===== src/rtl/mapu_arb.sv =====
// Round-robin arbiter/sequencer sharing one MAPU between NUM_REQ requesters.
// Each grant forwards two operand beats, returns one result beat, and runs a sticky watchdog.
module mapu_arb_lane (
    input  logic gnt,
    input  logic fwd,
    input  logic rsp,
    input  logic m_rdy,
    input  logic m_rsp_vld,
    output logic req_rdy,
    output logic rsp_vld
);
    assign req_rdy = gnt & fwd & m_rdy;
    assign rsp_vld = gnt & rsp & m_rsp_vld;
endmodule

module mapu_arb #(
    parameter int NUM_REQ = 4,
    parameter int DATA_W  = 32,
    parameter int OP_W    = 2,
    parameter int TIMEOUT = 1024
) (
    input  logic                      clk,
    input  logic                      reset,
    input  logic [NUM_REQ-1:0]        req_vld,
    input  logic [NUM_REQ*OP_W-1:0]   req_op,
    input  logic [NUM_REQ*DATA_W-1:0] req_r0,
    input  logic [NUM_REQ*DATA_W-1:0] req_r1,
    input  logic [NUM_REQ*DATA_W-1:0] req_r2,
    output logic [NUM_REQ-1:0]        req_rdy,
    output logic [NUM_REQ-1:0]        rsp_vld,
    output logic [DATA_W-1:0]         rsp_r0,
    output logic [DATA_W-1:0]         rsp_r1,
    output logic [DATA_W-1:0]         rsp_r2,
    output logic                      rsp_of,
    input  logic [NUM_REQ-1:0]        rsp_rdy,
    output logic                      m_en,
    output logic [OP_W-1:0]           m_op,
    output logic                      m_vld,
    output logic [DATA_W-1:0]         m_r0,
    output logic [DATA_W-1:0]         m_r1,
    output logic [DATA_W-1:0]         m_r2,
    input  logic                      m_rdy,
    input  logic                      m_rsp_vld,
    input  logic [DATA_W-1:0]         m_rsp_r0,
    input  logic [DATA_W-1:0]         m_rsp_r1,
    input  logic [DATA_W-1:0]         m_rsp_r2,
    input  logic                      m_of,
    output logic                      m_rsp_rdy,
    output logic [NUM_REQ-1:0]        gnt,
    output logic                      timeout,
    input  logic                      clr_timeout
);
    localparam int IW  = (NUM_REQ > 1) ? $clog2(NUM_REQ) : 1;
    localparam int IW1 = IW + 1;
    localparam int CW  = $clog2(TIMEOUT + 1);
    localparam logic [CW-1:0]  TO_MAX = CW'(TIMEOUT);
    localparam logic [CW-1:0]  TO_HIT = CW'(TIMEOUT - 1);
    localparam logic [IW-1:0]  LAST   = IW'(NUM_REQ - 1);
    localparam logic [IW1-1:0] NREQ   = IW1'(NUM_REQ);

    typedef enum logic [1:0] {IDLE, OP_A, OP_B, WAIT_RSP} state_t;

    state_t         state, state_nxt;
    logic [IW-1:0]  rr, gidx, pick_idx;
    logic [IW1-1:0] pick_pos;
    logic           pick_vld, fwd, rsp_ph, op_hs, rsp_hs, wd_hit;
    logic [CW-1:0]  wd_cnt;

    // First requester at or after rr, wrapping modulo NUM_REQ.
    always_comb begin
        pick_vld = 1'b0;
        pick_idx = '0;
        pick_pos = '0;
        for (int k = 0; k < NUM_REQ; k++) begin
            pick_pos = {1'b0, rr} + IW1'(k);
            if (pick_pos >= NREQ) pick_pos = pick_pos - NREQ;
            if (!pick_vld && req_vld[pick_pos[IW-1:0]]) begin
                pick_vld = 1'b1;
                pick_idx = pick_pos[IW-1:0];
            end
        end
    end

    always_ff @(posedge clk or posedge reset) begin
        if (reset) state <= IDLE;
        else       state <= state_nxt;
    end

    always_comb begin
        state_nxt = state;
        case (state)
            IDLE:     if (pick_vld) state_nxt = OP_A;
            OP_A:     if (op_hs)    state_nxt = OP_B;
            OP_B:     if (op_hs)    state_nxt = WAIT_RSP;
            WAIT_RSP: if (rsp_hs)   state_nxt = IDLE;
            default:                state_nxt = IDLE;
        endcase
    end

    always_comb begin
        fwd    = 1'b0;
        rsp_ph = 1'b0;
        case (state)
            OP_A, OP_B: fwd    = 1'b1;
            WAIT_RSP:   rsp_ph = 1'b1;
            default:    ;
        endcase
        m_vld     = fwd && req_vld[gidx];
        m_rsp_rdy = rsp_ph && rsp_rdy[gidx];
    end

    assign op_hs  = m_vld && m_rdy;
    assign rsp_hs = m_rsp_vld && m_rsp_rdy;

    assign m_r0   = req_r0[gidx*DATA_W +: DATA_W];
    assign m_r1   = req_r1[gidx*DATA_W +: DATA_W];
    assign m_r2   = req_r2[gidx*DATA_W +: DATA_W];
    assign rsp_r0 = m_rsp_r0;
    assign rsp_r1 = m_rsp_r1;
    assign rsp_r2 = m_rsp_r2;
    assign rsp_of = m_of;

    // Grant and opcode are captured once in IDLE and held until the result handshake.
    always_ff @(posedge clk or posedge reset) begin
        if (reset) begin
            gnt  <= '0;
            gidx <= '0;
            rr   <= '0;
            m_en <= 1'b0;
            m_op <= '0;
        end else if (state == IDLE && pick_vld) begin
            gnt  <= NUM_REQ'(1) << pick_idx;
            gidx <= pick_idx;
            m_en <= 1'b1;
            m_op <= req_op[pick_idx*OP_W +: OP_W];
        end else if (rsp_ph && rsp_hs) begin
            gnt  <= '0;
            m_en <= 1'b0;
            rr   <= (gidx == LAST) ? '0 : gidx + 1'b1;
        end
    end

    // Count saturates so the flag fires once per stalled response; a new expiry beats clr.
    assign wd_hit = rsp_ph && !rsp_hs && (wd_cnt == TO_HIT);

    always_ff @(posedge clk or posedge reset) begin
        if (reset) begin
            wd_cnt  <= '0;
            timeout <= 1'b0;
        end else begin
            if (state == OP_B && op_hs)
                wd_cnt <= '0;
            else if (rsp_ph && !rsp_hs && wd_cnt != TO_MAX)
                wd_cnt <= wd_cnt + 1'b1;
            if (wd_hit)           timeout <= 1'b1;
            else if (clr_timeout) timeout <= 1'b0;
        end
    end

    for (genvar i = 0; i < NUM_REQ; i++) begin : g_lane
        mapu_arb_lane u_lane (
            .gnt       (gnt[i]),
            .fwd       (fwd),
            .rsp       (rsp_ph),
            .m_rdy     (m_rdy),
            .m_rsp_vld (m_rsp_vld),
            .req_rdy   (req_rdy[i]),
            .rsp_vld   (rsp_vld[i])
        );
    end
endmodule


===== config.mk =====
export PLATFORM = ihp-sg13g2
export DESIGN_NAME = mapu_arb
export DESIGN_NICKNAME = d
export VERILOG_FILES = /design/src/rtl/mapu_arb.sv
export SDC_FILE = /design/constraint.sdc
export NUM_CORES = 1
export LEC_CHECK = 0
export ABC_CLOCK_PERIOD_IN_PS = 1400
export BUFFER_PORTS_ARGS = -buffer_cell sg13g2_buf_2
export CELL_PAD_IN_SITES_DETAIL_PLACEMENT = 2
export CELL_PAD_IN_SITES_GLOBAL_PLACEMENT = 2
export CORE_ASPECT_RATIO = 0.75
export CORE_MARGIN = 20
export CORE_UTILIZATION = 16
export CTS_CLUSTER_SIZE = 8
export DETAILED_ROUTE_END_ITERATION = 10
export PLACE_DENSITY = 0.83
export SLEW_MARGIN = 0
export SYNTH_ARGS = -nofsm -noshare
export SYNTH_HDL_FRONTEND = slang
export SYNTH_SLANG_ARGS = --single-unit

===== constraint.sdc =====
create_clock -name clk -period 1.4 [get_ports clk]
set_input_delay 0.14 -clock clk [delete_from_list [all_inputs] [get_ports clk]]
set_output_delay 0.14 -clock clk [all_outputs]
set_load 0.02 [all_outputs]

==> results of run 1 <==
metrics by stage:
stage	area (um2)	util, %
after floorplan	7380	-
after global placement	11600	25.8
after detailed placement	11600	25.8
after CTS	11700	26.1
after global routing	11800	26.2
final	11800	26.2
layout by cell type, fill, tap and decap left out, types with 5 or more instances in the layout:
cell type	count
nand3_1	10
o21ai_1	18
and2_1	12
a21oi_1	9
buf_1	23
dfrbpq_1	24
inv_1	15
mux4_1	97
nor2_1	8
nand2_1	13
buf_2	538
nor2b_1	5
mux2_1	7
buf_8	15
or3_1	6
worst max-delay path, stage by stage (launching register included):
cell and delay [ns]:
dfrbpq_1 0.21, buf_2 0.15, buf_8 0.12, buf_2 0.12
buf_2 0.14, mux4_1 0.16, buf_2 0.11
kinds of logic (layout without fill, tap and decap cells):
family                    after synthesis  in the layout  share of synthesized area (%)
muxes                                 104            104                           51.8
AOI/OAI and AO/OA                      35             35                           4.77
buffers and inverters                 158            595                           15.8
DFF                                    25             25                           16.6
and+or+nand+nor                        78             78                           10.1
xor gates and xnor gates                5              5                          0.983
flip-flops by register name (all words and copies together), names as in the netlist:
name	flops
timeout	1
wd_cnt	11
gnt	4
gidx	2
state	2
m_en	1
rr	2
m_op	2
layer usage:
| layer | vias to the layer above | wire length [um] |
|---|---|---|
| Metal5 | - | 1490 |
| Metal4 | 26 | 938 |
| Metal3 | 90 | 23800 |
| Metal2 | 2522 | 23100 |
| Metal1 | 2443 | - |
repair_timing:
| action | 4_1_cts | 5_1_grt |
|---|---|---|
| pin swaps | 0 | 1 |
| setup buffers | 0 | 1 |
| resized for setup | 6 | 4 |
| endpoints found under the setup margin | 21 | 84 |
area by class of cell:
class                      instances  area [um2]  share of cell area [%]
clock buffer                       5         118                    1.00
timing repair buffer             575        5340                    45.4
sequential                        25        1230                    10.4
inverter                          12        65.3                   0.555
multi-input combinational        222        4990                    42.5
clock inverter                     3        16.3                   0.139
report_power, final:
group	internal, W	switching, W
Combinational	0.00365	0.00301
Clock	0.000270	0.000191
Sequential	0.00127	0.000171
Total	0.00519	0.00337
worst max-delay path by stage:
stage                             endpoint                start  slack [ns]  depth (start not counted)
floorplan           wd_cnt[10]$_DFFE_PP0P_  gidx[1]$_DFFE_PP0P_        0.13                          7
CTS                               m_r1[25]  gidx[1]$_DFFE_PP0P_       0.005                          6
global placement    wd_cnt[10]$_DFFE_PP0P_  gidx[1]$_DFFE_PP0P_        0.14                          5
finish                             m_r1[0]  gidx[1]$_DFFE_PP0P_        0.10                          6
global route                      m_r1[14]  gidx[1]$_DFFE_PP0P_       0.004                          6
detailed placement   wd_cnt[3]$_DFFE_PP0P_  gidx[1]$_DFFE_PP0P_        0.06                          5
==> impl_metrics.py, run 1 <==
metrics = {
    "sta": {
        "tightest_slew_ns": 0.302,
        "fin_setup_tns_ns": 0,
        "setup_viol": 0,
        "final-hold-violation-count": 0,
        "slew_viol_final": 0,
        "setup_slack_ns": 0.103,
        "max_slew_margin_pct": 88.0,
        "rsz0062_at_grt": "no",
        "fmax_mhz": 771,
        "period_share_pct": 92.6,
        "period_needed_ns": 1.30,
        "fin_skew_ns": 0.00251,
        "drv_fanout": 0,
        "whs_ns": 0.177,
    },
    "synthesis": {
        "ys.flop_type": "dfrbpq_1",
        "yosys-top-cells-count": "buf_1, mux4_1, dfrbpq_1, o21ai_1",
        "synth_top_area_share_pct": 50.1,
        "yosysMostFrequentCell": "buf_1",
        "ys_warn_count": 1,
        "syn_area_um2": 7380,
        "avgSynthCellArea_um2": 18.2,
        "synth_area_leader_cell": "mux4_1",
        "synthCells": 405,
        "synth-seq-cells": 25,
        "ys_seq_area_share_pct": 16.6,
        "synth_nets": 907,
        "yosysUniqueCellTypes": 30,
        "synth_area_leaders": "mux4_1, dfrbpq_1, buf_1",
    },
    "route": {
        "routed_wirelength_um": 49400,
        "drt_iter0_drc": 239,
        "dr.pass1.iters": 4,
        "vias": 5081,
        "wl_per_cell_um": 58.7,
        "ant_nets": 0,
        "drcViolationCount": 0,
        "viasPerCell": 6.03,
    },
    "floorplanning": {
        "fp.dieW_um": 288,
        "std_cell_rows": 48,
        "dieArea_um2": 65100,
        "die_h_um": 226,
        "ios": 713,
        "taps": 0,
        "start_util_pct": 16.4,
        "core_um2": 44900,
    },
    "clock_tree": {
        "hold_buffers": 0,
        "insertion_delay_ns": 0.15,
        "cts_sinks": 25,
        "htreeDepth": 2,
        "numCtsBuffers": 5,
        "cts_buffer_depth": 2,
        "cts_root_buf": "buf_8",
        "tritoncts": "done",
        "clk_pin_slew_ns": 0.03,
    },
    "global_route": {
        "grt_usage_pct": 9.55,
        "grt_use_metal3_pct": 16.5,
        "use_metal2_pct": 20.5,
        "antenna_found_initial": 0,
        "grt-busiest-layer": "Metal2",
        "grt_max_degree": 9,
        "grt_util_metal4_pct": 0.427,
        "grt_pass1_wl_um": 63900,
        "overflow": 0,
        "grt_pass1_vias": 5763,
    },
    "critical_path": {
        "r2r_cells": 5,
        "worst-endpoint-arrival_ns": 1.16,
        "startpoint_type": "flop",
        "r2r-start": "wd_cnt[1]$_DFFE_PP0P_",
        "regToRegSetupSlack_ns": 0.15,
        "crit_required_ns": 1.26,
        "crit_type": "flop to output port",
        "worstSetupEndpointType": "output port",
        "crit_fanout": 8,
        "r2r-end": "wd_cnt[9]$_DFFE_PP0P_",
    },
    "place": {
        "finalWeightedCongestion": 0.719,
        "place_ws_ns": 0.0565,
        "dp.cells": 833,
        "dpl.hpwl_um": 46200,
        "port_buffers": 518,
    },
    "worst_hold_path": {
        "min-delay-start": "req_op[4]",
        "holdCritPathClass": "input pin to flop",
        "whs_path_depth": 3,
        "holdPathEnd": "m_op[0]$_DFFE_PP0P_",
    },
    "outcome": {
        "status": "completed",
    },
    "final_layout": {
        "fill_cells": 3267,
        "fin_cells": 842,
        "area_delta_synth_final_pct": 59.3,
        "drive_above_1_share_pct": 66.5,
        "layout.nets": 1343,
        "antenna_cells": 0,
    },
    "power": {
        "total_power_w": 0.00856,
        "power_density_nw_per_um2": 728,
        "leakage_nw": 2130,
        "peakVddDrop_v": 0.0119,
    },
    "run": {
        "cap_violations": 0,
    },
}
Power figures use the tool's default switching activity.
==> run 2: changes to the inputs <==
--- a/config.mk
+++ b/config.mk
@@ -10,10 +10,11 @@
 export CELL_PAD_IN_SITES_DETAIL_PLACEMENT = 2
 export CELL_PAD_IN_SITES_GLOBAL_PLACEMENT = 2
 export CORE_ASPECT_RATIO = 0.75
-export CORE_MARGIN = 20
+export CORE_MARGIN = 24
 export CORE_UTILIZATION = 16
 export CTS_CLUSTER_SIZE = 8
 export DETAILED_ROUTE_END_ITERATION = 10
+export GPL_TIMING_DRIVEN = 0
 export PLACE_DENSITY = 0.83
 export SLEW_MARGIN = 0
 export SYNTH_ARGS = -nofsm -noshare
==> run 2 against run 1 <==
Global-route usage rose by 1.5 points. Critical path depth rose by 3. Utilization rose by 4.6 points. Critical path type is now flop to flop. Sequential cell count did not move. Non-clock buffer count rose by 230. Fmax fell by 6.1%.
==> impl_metrics.py, run 2 (synthesis results as in run 1) <==
metrics = {
    "critical_path": {
        "cp_top_family": "buffers and inverters",
        "path_cells": "buf_8 -> buf_16 -> mux2_1 -> a221oi_1 -> buf_2 -> nand4_1 -> buf_2 -> nor2_2 -> mux2_1",
        "r2r-end": "wd_cnt[10]$_DFFE_PP0P_",
        "crit_type": "flop to flop",
        "r2r_cells": 9,
        "crit_cells": 9,
        "cp_num_buf_inv": 4,
        "crit_required_ns": 1.43,
        "worstSetupEndpointType": "flop",
        "startpoint_type": "flop",
        "slowest_stage": "dfrbpq_2",
        "r2r-start": "gidx[1]$_DFFE_PP0P_",
        "cp_slowest_stage_delay_ns": 0.19,
        "regToRegSetupSlack_ns": 0.02,
        "crit_fanout": 6,
        "worst-endpoint-arrival_ns": 1.41,
    },
    "global_route": {
        "grt_usage_pct": 11.0,
        "grt_pass1_wl_um": 78000,
        "antenna_found_initial": 0,
        "grt_pass1_vias": 6685,
        "grt_max_degree": 9,
        "overflow": 0,
    },
    "place": {
        "dpl.hpwl_um": 57600,
        "place_ws_ns": -0.689,
        "port_buffers": 614,
        "finalWeightedCongestion": 0.789,
        "dp.cells": 1049,
    },
    "clock_tree": {
        "tritoncts": "done",
        "insertion_delay_ns": 0.15,
        "cts_root_buf": "buf_8",
        "cts_sinks": 25,
        "clk_pin_slew_ns": 0.03,
        "htreeDepth": 2,
        "cts_buffer_depth": 2,
        "hold_buffers": 0,
        "numCtsBuffers": 5,
    },
    "final_layout": {
        "antenna_cells": 0,
        "largest_reg_flops": 11,
        "area_delta_synth_final_pct": 87.3,
        "post-route-util_pct": 30.8,
        "layout_commonest_cell": "buf_2",
        "fin_cells": 1072,
        "drive_above_1_share_pct": 62.6,
        "final_cell_mix": "buf_2, buf_1, mux4_1",
        "regMostFlops": "wd_cnt",
        "layout.nets": 1573,
        "reg_top3": "wd_cnt: 11 flops, gnt: 4 flops",
    },
    "floorplanning": {
        "start_util_pct": 16.4,
        "dieArea_um2": 69300,
        "ios": 713,
        "core_um2": 44900,
        "std_cell_rows": 48,
        "die_h_um": 234,
        "fp.dieW_um": 296,
        "taps": 0,
    },
    "sta": {
        "rsz0062_at_grt": "yes",
        "max_slew_margin_pct": 89.0,
        "slew_viol_final": 0,
        "tightest_slew_ns": 0.276,
        "final-hold-violation-count": 0,
        "period_share_pct": 98.6,
        "setup_viol": 0,
        "period_needed_ns": 1.38,
        "fmax_mhz": 724,
        "fin_skew_ns": 0.00177,
        "fin_setup_tns_ns": 0,
        "drv_fanout": 0,
        "setup_slack_ns": 0.0192,
    },
    "power": {
        "leakage_nw": 2020,
        "power_density_nw_per_um2": 681,
        "peakVddDrop_v": 0.00716,
    },
    "route": {
        "viasPerCell": 5.61,
        "wl_metal3_um": 28100,
        "drcViolationCount": 0,
        "routed_wirelength_um": 61400,
        "vias": 6009,
        "ant_nets": 0,
        "dr.pass1.iters": 4,
        "wl_metal4_um": 1900,
        "wl_per_cell_um": 57.3,
        "drt_iter0_drc": 314,
        "wl_metal2_um": 30500,
    },
    "worst_hold_path": {
        "min-delay-start": "req_op[4]",
        "whs_path_depth": 3,
        "holdCritPathClass": "input pin to flop",
        "holdPathEnd": "m_op[0]$_DFFE_PP0P_",
    },
    "outcome": {
        "status": "completed",
    },
    "run": {
        "cap_violations": 0,
    },
}
[run 2: changes by cell type in the layout (fill, tap and decap cells not counted), moves of 7 or more]
cell / before / now
buf_8: 15 / 22
buf_1: 23 / 144
buf_2: 538 / 629
buf_4: 4 / 14
[run 2: metrics by stage]
step / instance area (um2) / power, W / hold slack, ns
6_report: 13800 / 0.00941 / 0.169
5_1_grt: 13800 / 0.00988 / 0.170
4_1_cts: 13600 / 0.00929 / 0.161
3_5_place_dp: 13200 / 0.00854 / 0.304
3_3_place_gp: 13000 / 0.00829 / 0.282
2_1_floorplan: 7380 / 0.00583 / 0.247
[run 2: where the power goes]
group          switching (W)  internal [W]
clock network       0.000196      0.000271
logic                0.00352       0.00404
registers           0.000109       0.00127
[run 2: routing by layer]
| layer | GRT usage [%] | vias to the layer above | part of all wire (%) |
|---|---|---|---|
| Metal3 | 18.4 | 142 | 46 |
| Metal5 | 0.618 | - | 1.6 |
| Metal1 | - | 2902 | - |
| Metal2 | 25.2 | 2939 | 50 |
| Metal4 | 0.597 | 26 | 3.1 |
[run 2: what timing repair did]
| action | 4_1_cts | 5_1_grt |
|---|---|---|
| pin swaps | 2 | 4 |
| gates cloned | 0 | 0 |
| setup endpoints to repair | 120 | 66 |
| setup buffers | 9 | 9 |
| gates resized for setup | 59 | 19 |
[run 2: area by class of cell]
cell class	count	area [um2]
buffer	143	1150
fill	3243	31100
sequential	25	1230
clock inverter	3	16.3
clock buffer	5	118
inverter	12	65.3
multi-input combinational	222	5000
timing repair buffer	662	6250
[run 2: worst max-delay path by stage]
stage | start | endpoint
2_1_floorplan | gidx[1]$_DFFE_PP0P_ | wd_cnt[10]$_DFFE_PP0P_
3_3_place_gp | gidx[0]$_DFFE_PP0P_ | m_r2[26]
3_5_place_dp | gidx[1]$_DFFE_PP0P_ | m_r2[26]
6_report | gidx[1]$_DFFE_PP0P_ | wd_cnt[10]$_DFFE_PP0P_
4_1_cts | gidx[1]$_DFFE_PP0P_ | m_r2[20]
5_1_grt | gidx[1]$_DFFE_PP0P_ | wd_cnt[7]$_DFFE_PP0P_
[run 2: worst reg2reg max path, delay by kind of cell, from the launching register on]
family          cells  stage delay, ns
mux                 2            0.32
compound gates      1            0.16
flops               1            0.19
simple gates        2            0.16
buf+inv             4            0.41
